$ cat src/rtl/spectag_allocator_if.sv
// Dispatch/resolution bundle between the speculative-tag allocator and its neighbours.
// slave = allocator side, master = dispatch/fix-table side.
interface spectag_allocator_if #(
  parameter int unsigned NTAG = 5
);
  logic            req1;
  logic            req2;
  logic            dispatch_stall;
  logic            prsuccess;
  logic [NTAG-1:0] prsuccess_tag;
  logic            prmiss;
  logic [NTAG-1:0] prmiss_tag;
  logic [NTAG-1:0] prmiss_killmask;
  logic            setspec1_en;
  logic [NTAG-1:0] setspec1_tag;
  logic            setspec2_en;
  logic [NTAG-1:0] setspec2_tag;
  logic [NTAG-1:0] spectag1;
  logic [NTAG-1:0] spectag2;
  logic            alloc_stall;
  logic [2:0]      brdepth;
  logic [31:0]     stall_cnt;

  modport slave (
    input  req1, req2, dispatch_stall, prsuccess, prsuccess_tag,
           prmiss, prmiss_tag, prmiss_killmask,
    output setspec1_en, setspec1_tag, setspec2_en, setspec2_tag,
           spectag1, spectag2, alloc_stall, brdepth, stall_cnt
  );

  modport master (
    output req1, req2, dispatch_stall, prsuccess, prsuccess_tag,
           prmiss, prmiss_tag, prmiss_killmask,
    input  setspec1_en, setspec1_tag, setspec2_en, setspec2_tag,
           spectag1, spectag2, alloc_stall, brdepth, stall_cnt
  );
endinterface

$ cat src/rtl/spectag_allocator.sv
// Ring-order one-hot speculative-tag allocator for up to two branches per cycle.
// Optional stall-cycle counter: define SPECTAG_STALL_CNT_EN.
module spectag_allocator #(
  parameter int unsigned NTAG = 5
) (
  input  logic             clk,
  input  logic             reset,
  spectag_allocator_if.slave bus
);
  localparam int unsigned DW = 3;

  logic [NTAG-1:0] free_mask_q, free_mask_d;
  logic [NTAG-1:0] alloc_ptr_q, alloc_ptr_d;
  logic [NTAG-1:0] t1, t2, cur_tag;
  logic            stall_c, grant, en1, en2;
  logic [DW-1:0]   inflight;

  function automatic logic [NTAG-1:0] rotl1(input logic [NTAG-1:0] x);
    return {x[NTAG-2:0], x[NTAG-1]};
  endfunction

  function automatic logic [NTAG-1:0] rotr1(input logic [NTAG-1:0] x);
    return {x[0], x[NTAG-1:1]};
  endfunction

  // Candidate tags and pair-wise grant; a pair is granted whole or not at all
  always_comb begin
    cur_tag = rotr1(alloc_ptr_q);
    t1      = alloc_ptr_q;
    t2      = bus.req1 ? rotl1(alloc_ptr_q) : alloc_ptr_q;
    stall_c = (bus.req1 && ((free_mask_q & t1) == '0)) ||
              (bus.req2 && ((free_mask_q & t2) == '0));
    grant   = !stall_c && !bus.dispatch_stall && !bus.prmiss;
    en1     = bus.req1 && grant;
    en2     = bus.req2 && grant;
  end

  assign bus.alloc_stall  = stall_c;
  assign bus.setspec1_en  = en1;
  assign bus.setspec1_tag = t1;
  assign bus.setspec2_en  = en2;
  assign bus.setspec2_tag = t2;
  assign bus.spectag1     = bus.req1 ? t1 : cur_tag;
  assign bus.spectag2     = bus.req2 ? t2 : (bus.req1 ? t1 : cur_tag);

  // Next state; a miss overrides grants and redirects the ring pointer
  always_comb begin
    free_mask_d = free_mask_q;
    alloc_ptr_d = alloc_ptr_q;
    if (bus.prmiss) begin
      free_mask_d = free_mask_q | bus.prmiss_killmask;
      alloc_ptr_d = bus.prmiss_tag;
    end else begin
      if (en1) free_mask_d = free_mask_d & ~t1;
      if (en2) free_mask_d = free_mask_d & ~t2;
      if (en2)      alloc_ptr_d = rotl1(t2);
      else if (en1) alloc_ptr_d = rotl1(t1);
    end
    if (bus.prsuccess) free_mask_d = free_mask_d | bus.prsuccess_tag;
  end

  always_ff @(posedge clk or negedge reset) begin
    if (!reset) begin
      free_mask_q <= '1;
      alloc_ptr_q <= NTAG'(1);
    end else begin
      free_mask_q <= free_mask_d;
      alloc_ptr_q <= alloc_ptr_d;
    end
  end

  always_comb begin
    inflight = '0;
    for (int i = 0; i < int'(NTAG); i++) inflight = inflight + DW'(!free_mask_q[i]);
  end

  assign bus.brdepth = inflight;

`ifdef SPECTAG_STALL_CNT_EN
  logic [31:0] stall_cnt_q;

  // Saturating count of cycles where dispatch was held for lack of tags
  always_ff @(posedge clk or negedge reset) begin
    if (!reset)                                               stall_cnt_q <= '0;
    else if (stall_c && !bus.prmiss && (stall_cnt_q != '1))   stall_cnt_q <= stall_cnt_q + 32'(1);
  end

  assign bus.stall_cnt = stall_cnt_q;
`else
  assign bus.stall_cnt = '0;
`endif
endmodule

$ cat src/flat_wrapper.sv
// flat-port wrapper written by rule: the top's interface ports become plain ports
module spectag_allocator_flat 
#(
  parameter int unsigned NTAG = 5
)
  (clk, reset, bus_req1, bus_req2, bus_dispatch_stall, bus_prsuccess, bus_prsuccess_tag, bus_prmiss, bus_prmiss_tag, bus_prmiss_killmask, bus_setspec1_en, bus_setspec1_tag, bus_setspec2_en, bus_setspec2_tag, bus_spectag1, bus_spectag2, bus_alloc_stall, bus_brdepth, bus_stall_cnt);
  spectag_allocator_if #(.NTAG(NTAG)) bus_i ();
  input  logic clk;
  input  logic reset;
  input wire logic [$bits(bus_i.req1)-1:0] bus_req1;
  input wire logic [$bits(bus_i.req2)-1:0] bus_req2;
  input wire logic [$bits(bus_i.dispatch_stall)-1:0] bus_dispatch_stall;
  input wire logic [$bits(bus_i.prsuccess)-1:0] bus_prsuccess;
  input wire logic [$bits(bus_i.prsuccess_tag)-1:0] bus_prsuccess_tag;
  input wire logic [$bits(bus_i.prmiss)-1:0] bus_prmiss;
  input wire logic [$bits(bus_i.prmiss_tag)-1:0] bus_prmiss_tag;
  input wire logic [$bits(bus_i.prmiss_killmask)-1:0] bus_prmiss_killmask;
  output wire logic [$bits(bus_i.setspec1_en)-1:0] bus_setspec1_en;
  output wire logic [$bits(bus_i.setspec1_tag)-1:0] bus_setspec1_tag;
  output wire logic [$bits(bus_i.setspec2_en)-1:0] bus_setspec2_en;
  output wire logic [$bits(bus_i.setspec2_tag)-1:0] bus_setspec2_tag;
  output wire logic [$bits(bus_i.spectag1)-1:0] bus_spectag1;
  output wire logic [$bits(bus_i.spectag2)-1:0] bus_spectag2;
  output wire logic [$bits(bus_i.alloc_stall)-1:0] bus_alloc_stall;
  output wire logic [$bits(bus_i.brdepth)-1:0] bus_brdepth;
  output wire logic [$bits(bus_i.stall_cnt)-1:0] bus_stall_cnt;
  assign bus_i.req1 = bus_req1;
  assign bus_i.req2 = bus_req2;
  assign bus_i.dispatch_stall = bus_dispatch_stall;
  assign bus_i.prsuccess = bus_prsuccess;
  assign bus_i.prsuccess_tag = bus_prsuccess_tag;
  assign bus_i.prmiss = bus_prmiss;
  assign bus_i.prmiss_tag = bus_prmiss_tag;
  assign bus_i.prmiss_killmask = bus_prmiss_killmask;
  assign bus_setspec1_en = bus_i.setspec1_en;
  assign bus_setspec1_tag = bus_i.setspec1_tag;
  assign bus_setspec2_en = bus_i.setspec2_en;
  assign bus_setspec2_tag = bus_i.setspec2_tag;
  assign bus_spectag1 = bus_i.spectag1;
  assign bus_spectag2 = bus_i.spectag2;
  assign bus_alloc_stall = bus_i.alloc_stall;
  assign bus_brdepth = bus_i.brdepth;
  assign bus_stall_cnt = bus_i.stall_cnt;
  spectag_allocator #(.NTAG(NTAG)) u_core (.clk(clk), .reset(reset), .bus(bus_i));
endmodule
$ cat config.mk
export PLATFORM = ihp-sg13g2
export DESIGN_NAME = spectag_allocator_flat
export DESIGN_NICKNAME = d
export VERILOG_FILES = /design/src/rtl/spectag_allocator_if.sv /design/src/rtl/spectag_allocator.sv /design/src/flat_wrapper.sv
export SDC_FILE = /design/constraint.sdc
export NUM_CORES = 1
export LEC_CHECK = 0
export BUFFER_PORTS_ARGS = -buffer_cell sg13g2_buf_2
export CAP_MARGIN = 40
export CORE_MARGIN = 20
export CORE_UTILIZATION = 50
export DETAILED_ROUTE_END_ITERATION = 7
export PLACE_DENSITY_LB_ADDON = 0.08
export SLEW_MARGIN = 15
export SYNTH_ARGS = -nofsm -noshare
export SYNTH_HDL_FRONTEND = slang
export SYNTH_SLANG_ARGS = --single-unit
$ cat constraint.sdc
create_clock -name clk -period 2.86 [get_ports clk]
set_input_delay 0.858 -clock clk [delete_from_list [all_inputs] [get_ports clk]]
set_output_delay 0.858 -clock clk [all_outputs]
set_load 0.05 [all_outputs]
==> reports/metrics.csv, run 1 <==
stage,metric,value,unit
synthesis,Synth area leader,dfrbpq_1,
synthesis,mux cell area share after synthesis,5.23,%
timing,post-route minimum period,2.70,ns
detailed_routing,DR vias,1236,
floorplan,initial core utilization,53.5,%
pwr,Power Dens Cells,215,nW/µm²
floorplan,Tapcell Cnt,0,
detailed_routing,Detailed Routing Iterations Pass 1,4,
detailed_routing,Antenna Nets Post-Route,0,
clocking,Clock Tree Root,buf_2,
timing,Fmax,370,MHz
synthesis,Syn Area/Cell,12.0,µm²
layout,Final Cell Area,2460,µm²
synthesis,cell area after synthesis,2080,µm²
synthesis,complex-gate fraction of the synthesized area,27.7,%
pwr,static leakage power,98.3,nW
global_routing,Tot GR Track Use,7.46,%
synthesis,Simple-Gate Fraction of Synth Area,17.1,%
timing,final hold vios,0,
synthesis,largest family of logic cells by synthesized area,compound AO/OA/AOI/OAI gates,
detailed_routing,WL final,5.88,mm
floorplan,# rows,16,
synthesis,top cell type's share of synthesized area,23.5,%
synthesis,number of synthesized register bits,10,
critical_path,critical path startpoint,bus_req1,
detailed_routing,DRT iter0 DRCs,47,
timing,Worst Tran Pin Value,0.298,ns
detailed_routing,drt drc,0,
placed_design,post-detail-place hpwl,5.01,mm
synthesis,post-synth cell types,27,
status,status,completed,
clocking,CTS tree,built,
critical_path,Crit. End Element,output port,
synthesis,gate count of the mapped netlist,174,
clocking,worst skew pair latency,0.16,ns
global_routing,first-pass GRT wire length,8.91,mm
critical_path,Setup CP Type,in2out,
synthesis,warning count from the yosys run,1,
placed_design,placed cell areas,2430,µm²
timing,RSZ-0062 raised after global routing,false,
clocking,Post-CTS Setup Bufs,0,
placed_design,number of port buffers,47,
synthesis,"Seq/Total Area, Yosys",23.5,%
layout,FILL cells,233,
floorplan,Core Area,3890,µm²
critical_path,startpoint types,input port,
layout,share of post-route cells with drive strength above 1,24.3,%
synthesis,XOR/XNOR Fraction of Synth Area,2.79,%
critical_path,Critical Path Fanout Max,8,
global_routing,largest net degree at the start of global routing,9,
detailed_routing,drt wl/cell,26.5,µm
critical_path,R2R Setup Slk,1.34,ns
critical_path,Worst EP arrival,1.84,ns
clocking,maximum clock path buffer count,2,
timing,TNS Setup,0,ns
layout,Layout Nets,246,
clocking,CTS Buf Count,3,
floorplan,die area,10900,µm²
timing,pins over their fanout limit,0,
placed_design,GPL Wtd Cong,0.566,
timing,Slew HR,88.1,%
timing,Final period util,94.5,%
synthesis,Synth area leaders,"dfrbpq_1 (24%), buf_1 (13%), a221oi_1 (10%)",
timing,fin. max-slew vios,0,
layout,Area Growth Syn to Fin,18.2,%
timing,Final setup viols,0,
critical_path,Setup crit end,bus_setspec1_en,
layout,ANT cells,0,
clocking,Clock Sinks,10,
pwr,VDD IR max,1.82,mV
clocking,htree depth,1,
clocking,clock slew at the register clock pins of the worst setup and hold paths,0.06,ns
global_routing,number of global-route vias before repair,1272,
critical_path,RR Endpoint,u_core.bus.setspec1_tag[0]$_DFFE_PN1P_,
critical_path,R2R depth,7,
global_routing,initial antenna violation count,0,
global_routing,GR Overflow Total,0,
floorplan,width of the die,105,µm
floorplan,overall die height,105,µm
timing,clock skew,0.000513,ns
floorplan,I/O Pins,80,
flow_run,Max Cap Viol,0,
clocking,hold_buf cts,0,
critical_path,worst r2r src,u_core.free_mask_q[3]$_DFF_PN1_,
critical_path,required time of the worst setup path,2.00,ns
min_path,Tightest Hold Check Type,reg2reg,
detailed_routing,Via density,5.57,
clocking,post-cts sizing count,0,
state kept, by name (all words and copies together) (netlist names):
register and flops:
u_core.free_mask_q 5, u_core.bus.setspec1_tag 5
layer usage:
metal	GRT usage [%]	wire, µm	vias up
Metal3	12.6	2760	30
Metal2	18.0	3000	573
Metal5	0	0	-
Metal4	0	123	0
Metal1	-	-	633
worst min path at each step:
| stage | cells after the start | slack [ns] | from | endpoint |
|---|---|---|---|---|
| 2_1_floorplan | 1 | 0.32 | u_core.bus.setspec1_tag[0]$_DFFE_PN1P_ | u_core.bus.setspec1_tag[0]$_DFFE_PN1P_ |
| 3_5_place_dp | 1 | 0.38 | u_core.bus.setspec1_tag[0]$_DFFE_PN1P_ | u_core.bus.setspec1_tag[0]$_DFFE_PN1P_ |
| 4_1_cts | 1 | 0.39 | u_core.bus.setspec1_tag[0]$_DFFE_PN1P_ | u_core.bus.setspec1_tag[0]$_DFFE_PN1P_ |
| 6_report | 2 | 0.39 | u_core.bus.setspec1_tag[1]$_DFFE_PN0P_ | u_core.bus.setspec1_tag[1]$_DFFE_PN0P_ |
| 5_1_grt | 1 | 0.41 | u_core.bus.setspec1_tag[0]$_DFFE_PN1P_ | u_core.bus.setspec1_tag[0]$_DFFE_PN1P_ |
| 3_3_place_gp | 1 | 0.37 | u_core.bus.setspec1_tag[0]$_DFFE_PN1P_ | u_core.bus.setspec1_tag[0]$_DFFE_PN1P_ |
cell families (layout without fill, tap and decap cells):
| kind of cell | count (synthesis) | count (layout) |
|---|---|---|
| other cells | 1 | 32 |
| flops | 10 | 10 |
| buf+inv | 62 | 79 |
| xor+xnor | 4 | 4 |
| compound gates | 50 | 50 |
| simple gates | 41 | 41 |
| mux | 6 | 6 |
cell usage in the layout (no fill, tap or decap):
master	count
mux2_1	6
buf_1	12
tielo	32
nand3b_1	1
buf_2	50
or2_1	1
nand2b_1	12
a21o_1	7
and2_1	3
inv_1	15
nand3_1	3
inv_4	1
inv_2	1
a21oi_1	12
nand4_1	1
o21ai_1	9
a21oi_2	1
nand2_1	10
xnor2_1	4
dfrbpq_1	10
nand2b_2	1
or3_1	1
a221oi_1	15
nor2b_1	1
nor2_1	7
a22oi_1	6
critical path, stage by stage:
cell and delay, ns:
buf_2 0.11, buf_1 0.15, o21ai_1 0.09, a221oi_1 0.20, a21o_1 0.24, nor2_1 0.05
buf_2 0.14
per-stage QoR:
stage | worst slack, ns | hold WS, ns | utilization, % | std cells | power, W
after global routing | 0.0918 | 0.407 | 63.3 | 222 | 0.000553
after CTS | 0.163 | 0.392 | 63.3 | 222 | 0.000528
after detailed placement | 0.165 | 0.375 | 62.6 | 219 | 0.000479
after floorplan | 0.185 | 0.321 | - | 205 | 0.000425
final | 0.158 | 0.393 | 63.3 | 222 | 0.000528
after global placement | 0.233 | 0.368 | 62.6 | 219 | 0.000477
Yosys cell counts (all sizes together):
cell type,count
a21o,7
a21oi,13
a221oi,15
a22oi,6
and2,3
buf,45
dfrbpq,10
inv,17
mux2,6
nand2,10
nand2b,13
nand3,3
nand3b,1
nand4,1
nor2,7
nor2b,1
o21ai,9
or2,1
or3,1
tielo,1
xnor2,4
report_power, final:
part / switching, W / internal [W]
Sequential: 0.0000133 / 0.000203
Combinational: 0.000191 / 0.0000712
Clock: 0.0000285 / 0.0000209
Total: 0.000233 / 0.000295
final cells by class:
class                   count  area [µm²]  share of cell area [%]
multi-input cells         101        1100                    44.7
repair buffers             59         513                    20.9
flip-flops and latches     10         490                    19.9
tie cells                  32         232                    9.43
inverters                  17        99.8                    4.05
clock buffers               3        27.2                    1.11
(Power assumes the default switching activity.)
==> run 2: changes to the inputs <==
--- a/config.mk
+++ b/config.mk
@@ -11,6 +11,7 @@
 export CORE_UTILIZATION = 50
 export DETAILED_ROUTE_END_ITERATION = 7
 export PLACE_DENSITY_LB_ADDON = 0.08
+export REMOVE_ABC_BUFFERS = 1
 export SLEW_MARGIN = 15
 export SYNTH_ARGS = -nofsm -noshare
 export SYNTH_HDL_FRONTEND = slang
==> reports/metrics.csv, run 2 (synthesis results as in run 1) <==
stage,metric,value,unit,change
detailed_routing,WL final,5.87,mm,-0.15%
layout,share of post-route cells with drive strength above 1,24.4,%,+0.11 points
timing,Final period util,94.0,%,-0.48 points
timing,post-route minimum period,2.69,ns,-0.0138 ns
critical_path,Crit. End Element,output port,,
critical_path,Critical Path Fanout Max,8,,unchanged
layout,"commonest non-fill, non-tap cell in the layout",buf_2,,
pwr,Power Dens Cells,217,nW/µm²,+1.3%
floorplan,overall die height,105,µm,unchanged
timing,pins over their fanout limit,0,,unchanged
floorplan,width of the die,105,µm,unchanged
critical_path,critical path startpoint,bus_req1,,
critical_path,critical path's largest stage delay,0.28,ns,+0.04 ns
floorplan,# rows,16,,unchanged
min_path,Tightest Hold Check Type,reg2reg,,
floorplan,I/O Pins,80,,unchanged
critical_path,Crit. path cell count,7,,unchanged
clocking,CTS Buf Count,3,,unchanged
critical_path,Setup CP Type,in2out,,
timing,fin. max-slew vios,0,,unchanged
detailed_routing,DR vias,1254,,+1.5%
clocking,clock slew at the register clock pins of the worst setup and hold paths,0.07,ns,about the same
critical_path,Setup crit end,bus_setspec1_en,,
pwr,static leakage power,99.4,nW,+1.1%
placed_design,post-detail-place hpwl,5.01,mm,about the same
timing,Final setup viols,0,,unchanged
timing,RSZ-0062 raised after global routing,false,,
critical_path,Worst EP arrival,1.83,ns,about the same
clocking,hold_buf cts,0,,unchanged
flow_run,Max Cap Viol,0,,unchanged
global_routing,most crowded layer after global routing,Metal2,,
detailed_routing,DRT iter0 DRCs,121,,+160%
layout,FILL cells,226,,-3.0%
clocking,worst skew pair latency,0.17,ns,about the same
status,status,completed,,
critical_path,startpoint types,input port,,
critical_path,R2R depth,7,,unchanged
timing,Worst Tran Pin Value,0.382,ns,+0.0841 ns
clocking,maximum clock path buffer count,2,,unchanged
detailed_routing,Detailed Routing Iterations Pass 1,4,,unchanged
layout,ANT cells,0,,unchanged
critical_path,worst r2r src,u_core.free_mask_q[3]$_DFF_PN1_,,
placed_design,GPL Wtd Cong,0.602,,+6.4%
clocking,Post-CTS Setup Bufs,0,,unchanged
clocking,Clock Tree Root,buf_2,,
global_routing,initial antenna violation count,0,,unchanged
global_routing,number of global-route vias before repair,1293,,+1.7%
layout,Area Growth Syn to Fin,17.9,%,
critical_path,"CP delay by family, top",compound AO/OA/AOI/OAI gates,,
critical_path,CP dominant cell by count,buf_2,,
timing,TNS Setup,0,ns,unchanged
global_routing,Metal2 Track Usage GR,18.2,%,+0.27 points
clocking,Clock Sinks,10,,unchanged
global_routing,largest net degree at the start of global routing,9,,unchanged
pwr,VDD IR max,2.60,mV,+43%
critical_path,RR Endpoint,u_core.free_mask_q[1]$_DFF_PN1_,,
floorplan,Tapcell Cnt,0,,unchanged
critical_path,CP Cell Sequence,buf_2 > inv_4 > nand3_1 > a221oi_1 > a21o_1 > nor2_1 > buf_2,,
timing,Slew HR,84.8,%,-3.4 points
detailed_routing,drt drc,0,,unchanged
timing,final hold vios,0,,unchanged
detailed_routing,Via density,5.67,,+1.9%
floorplan,Core Area,3890,µm²,unchanged
pwr,Tot Pwr,0.000533,W,+0.96%
floorplan,initial core utilization,53.5,%,unchanged
detailed_routing,Antenna Nets Post-Route,0,,unchanged
detailed_routing,wl on Metal2,2.80,mm,-6.7%
timing,Fmax,372,MHz,+0.51%
layout,Layout Nets,245,,-0.41%
clocking,post-cts sizing count,0,,unchanged
detailed_routing,Metal4 routed WL,162,µm,+32%
timing,clock skew,0.00795,ns,+0.00743 ns
clocking,CTS tree,built,,
global_routing,Tot GR Track Use,7.51,%,+0.058 points
global_routing,first-pass GRT wire length,8.82,mm,-0.97%
detailed_routing,drt wl/cell,26.6,µm,+0.30%
global_routing,routing usage on Metal3,12.6,%,unchanged
global_routing,Metal4 usage,0,%,unchanged
critical_path,critical path's slowest cell,a221oi_1,,
critical_path,required time of the worst setup path,2.00,ns,about the same
layout,most frequent cells in the layout,"buf_2 (50), tielo (32), inv_1 (15), a221oi_1 (15)",,
placed_design,number of port buffers,47,,unchanged
floorplan,die area,10900,µm²,unchanged
global_routing,GR Overflow Total,0,,unchanged
critical_path,R2R Setup Slk,1.36,ns,+0.02 ns
clocking,htree depth,1,,unchanged
critical_path,CP Buf/Inv Count,3,,unchanged
detailed_routing,WL Metal3,2.92,mm,+5.5%
-- run 2: cell count changes in the layout (fill, tap and decap cells not counted), sizes merged --
cell  delta
buf      -1
-- run 2: layout make-up --
cell class / count / area [µm²] / share of cell area (%)
Clock buffer: 3 / 27.2 / 1.11
Timing Repair Buffer: 58 / 506 / 20.6
Multi-Input combinational cell: 101 / 1100 / 44.8
Inverter: 17 / 99.8 / 4.07
Tie cell: 32 / 232 / 9.46
Sequential cell: 10 / 490 / 20.0
-- run 2: layer usage --
| metal | part of all wire (%) | vias to the layer above |
|---|---|---|
| Metal4 | 2.8 | 0 |
| Metal5 | 0 | - |
| Metal1 | - | 632 |
| Metal2 | 48 | 589 |
| Metal3 | 50 | 33 |
-- run 2: where the power goes --
group	switching [W]	internal [W]
clock network	0.0000334	0.0000210
logic	0.000193	0.0000707
registers	0.0000125	0.000203
total	0.000239	0.000294
-- run 2: metrics by stage --
stage / hold WS, ns / cells / setup WS (ns) / util, % / instance area (µm²)
floorplan: 0.321 / 160 / -0.240 / - / 1920
global placement: 0.370 / 218 / 0.260 / 62.4 / 2430
detailed placement: 0.362 / 218 / 0.203 / 62.4 / 2430
CTS: 0.386 / 221 / 0.198 / 63.1 / 2450
global route: 0.405 / 221 / 0.107 / 63.1 / 2450
finish: 0.390 / 221 / 0.172 / 63.1 / 2450
-- run 2: how the worst min path moves through the flow --
stage                                            from                                     end  slack (ns)  cells past startpoint
2_1_floorplan  u_core.bus.setspec1_tag[0]$_DFFE_PN1P_  u_core.bus.setspec1_tag[0]$_DFFE_PN1P_        0.32                      1
3_3_place_gp          u_core.free_mask_q[1]$_DFF_PN1_         u_core.free_mask_q[1]$_DFF_PN1_        0.37                      2
3_5_place_dp          u_core.free_mask_q[1]$_DFF_PN1_         u_core.free_mask_q[1]$_DFF_PN1_        0.36                      2
4_1_cts               u_core.free_mask_q[1]$_DFF_PN1_         u_core.free_mask_q[1]$_DFF_PN1_        0.39                      2
5_1_grt        u_core.bus.setspec1_tag[0]$_DFFE_PN1P_  u_core.bus.setspec1_tag[0]$_DFFE_PN1P_        0.41                      1
6_report       u_core.bus.setspec1_tag[0]$_DFFE_PN1P_  u_core.bus.setspec1_tag[0]$_DFFE_PN1P_        0.39                      1
-- run 2: worst register-to-register path, stage delays in order, from the launching register on --
cell,delay (ns)
dfrbpq_1,0.27
nand2b_1,0.12
nand3_1,0.10
a221oi_1,0.28
a221oi_1,0.18
buf_1,0.18
a221oi_1,0.19
a221oi_1,0.07
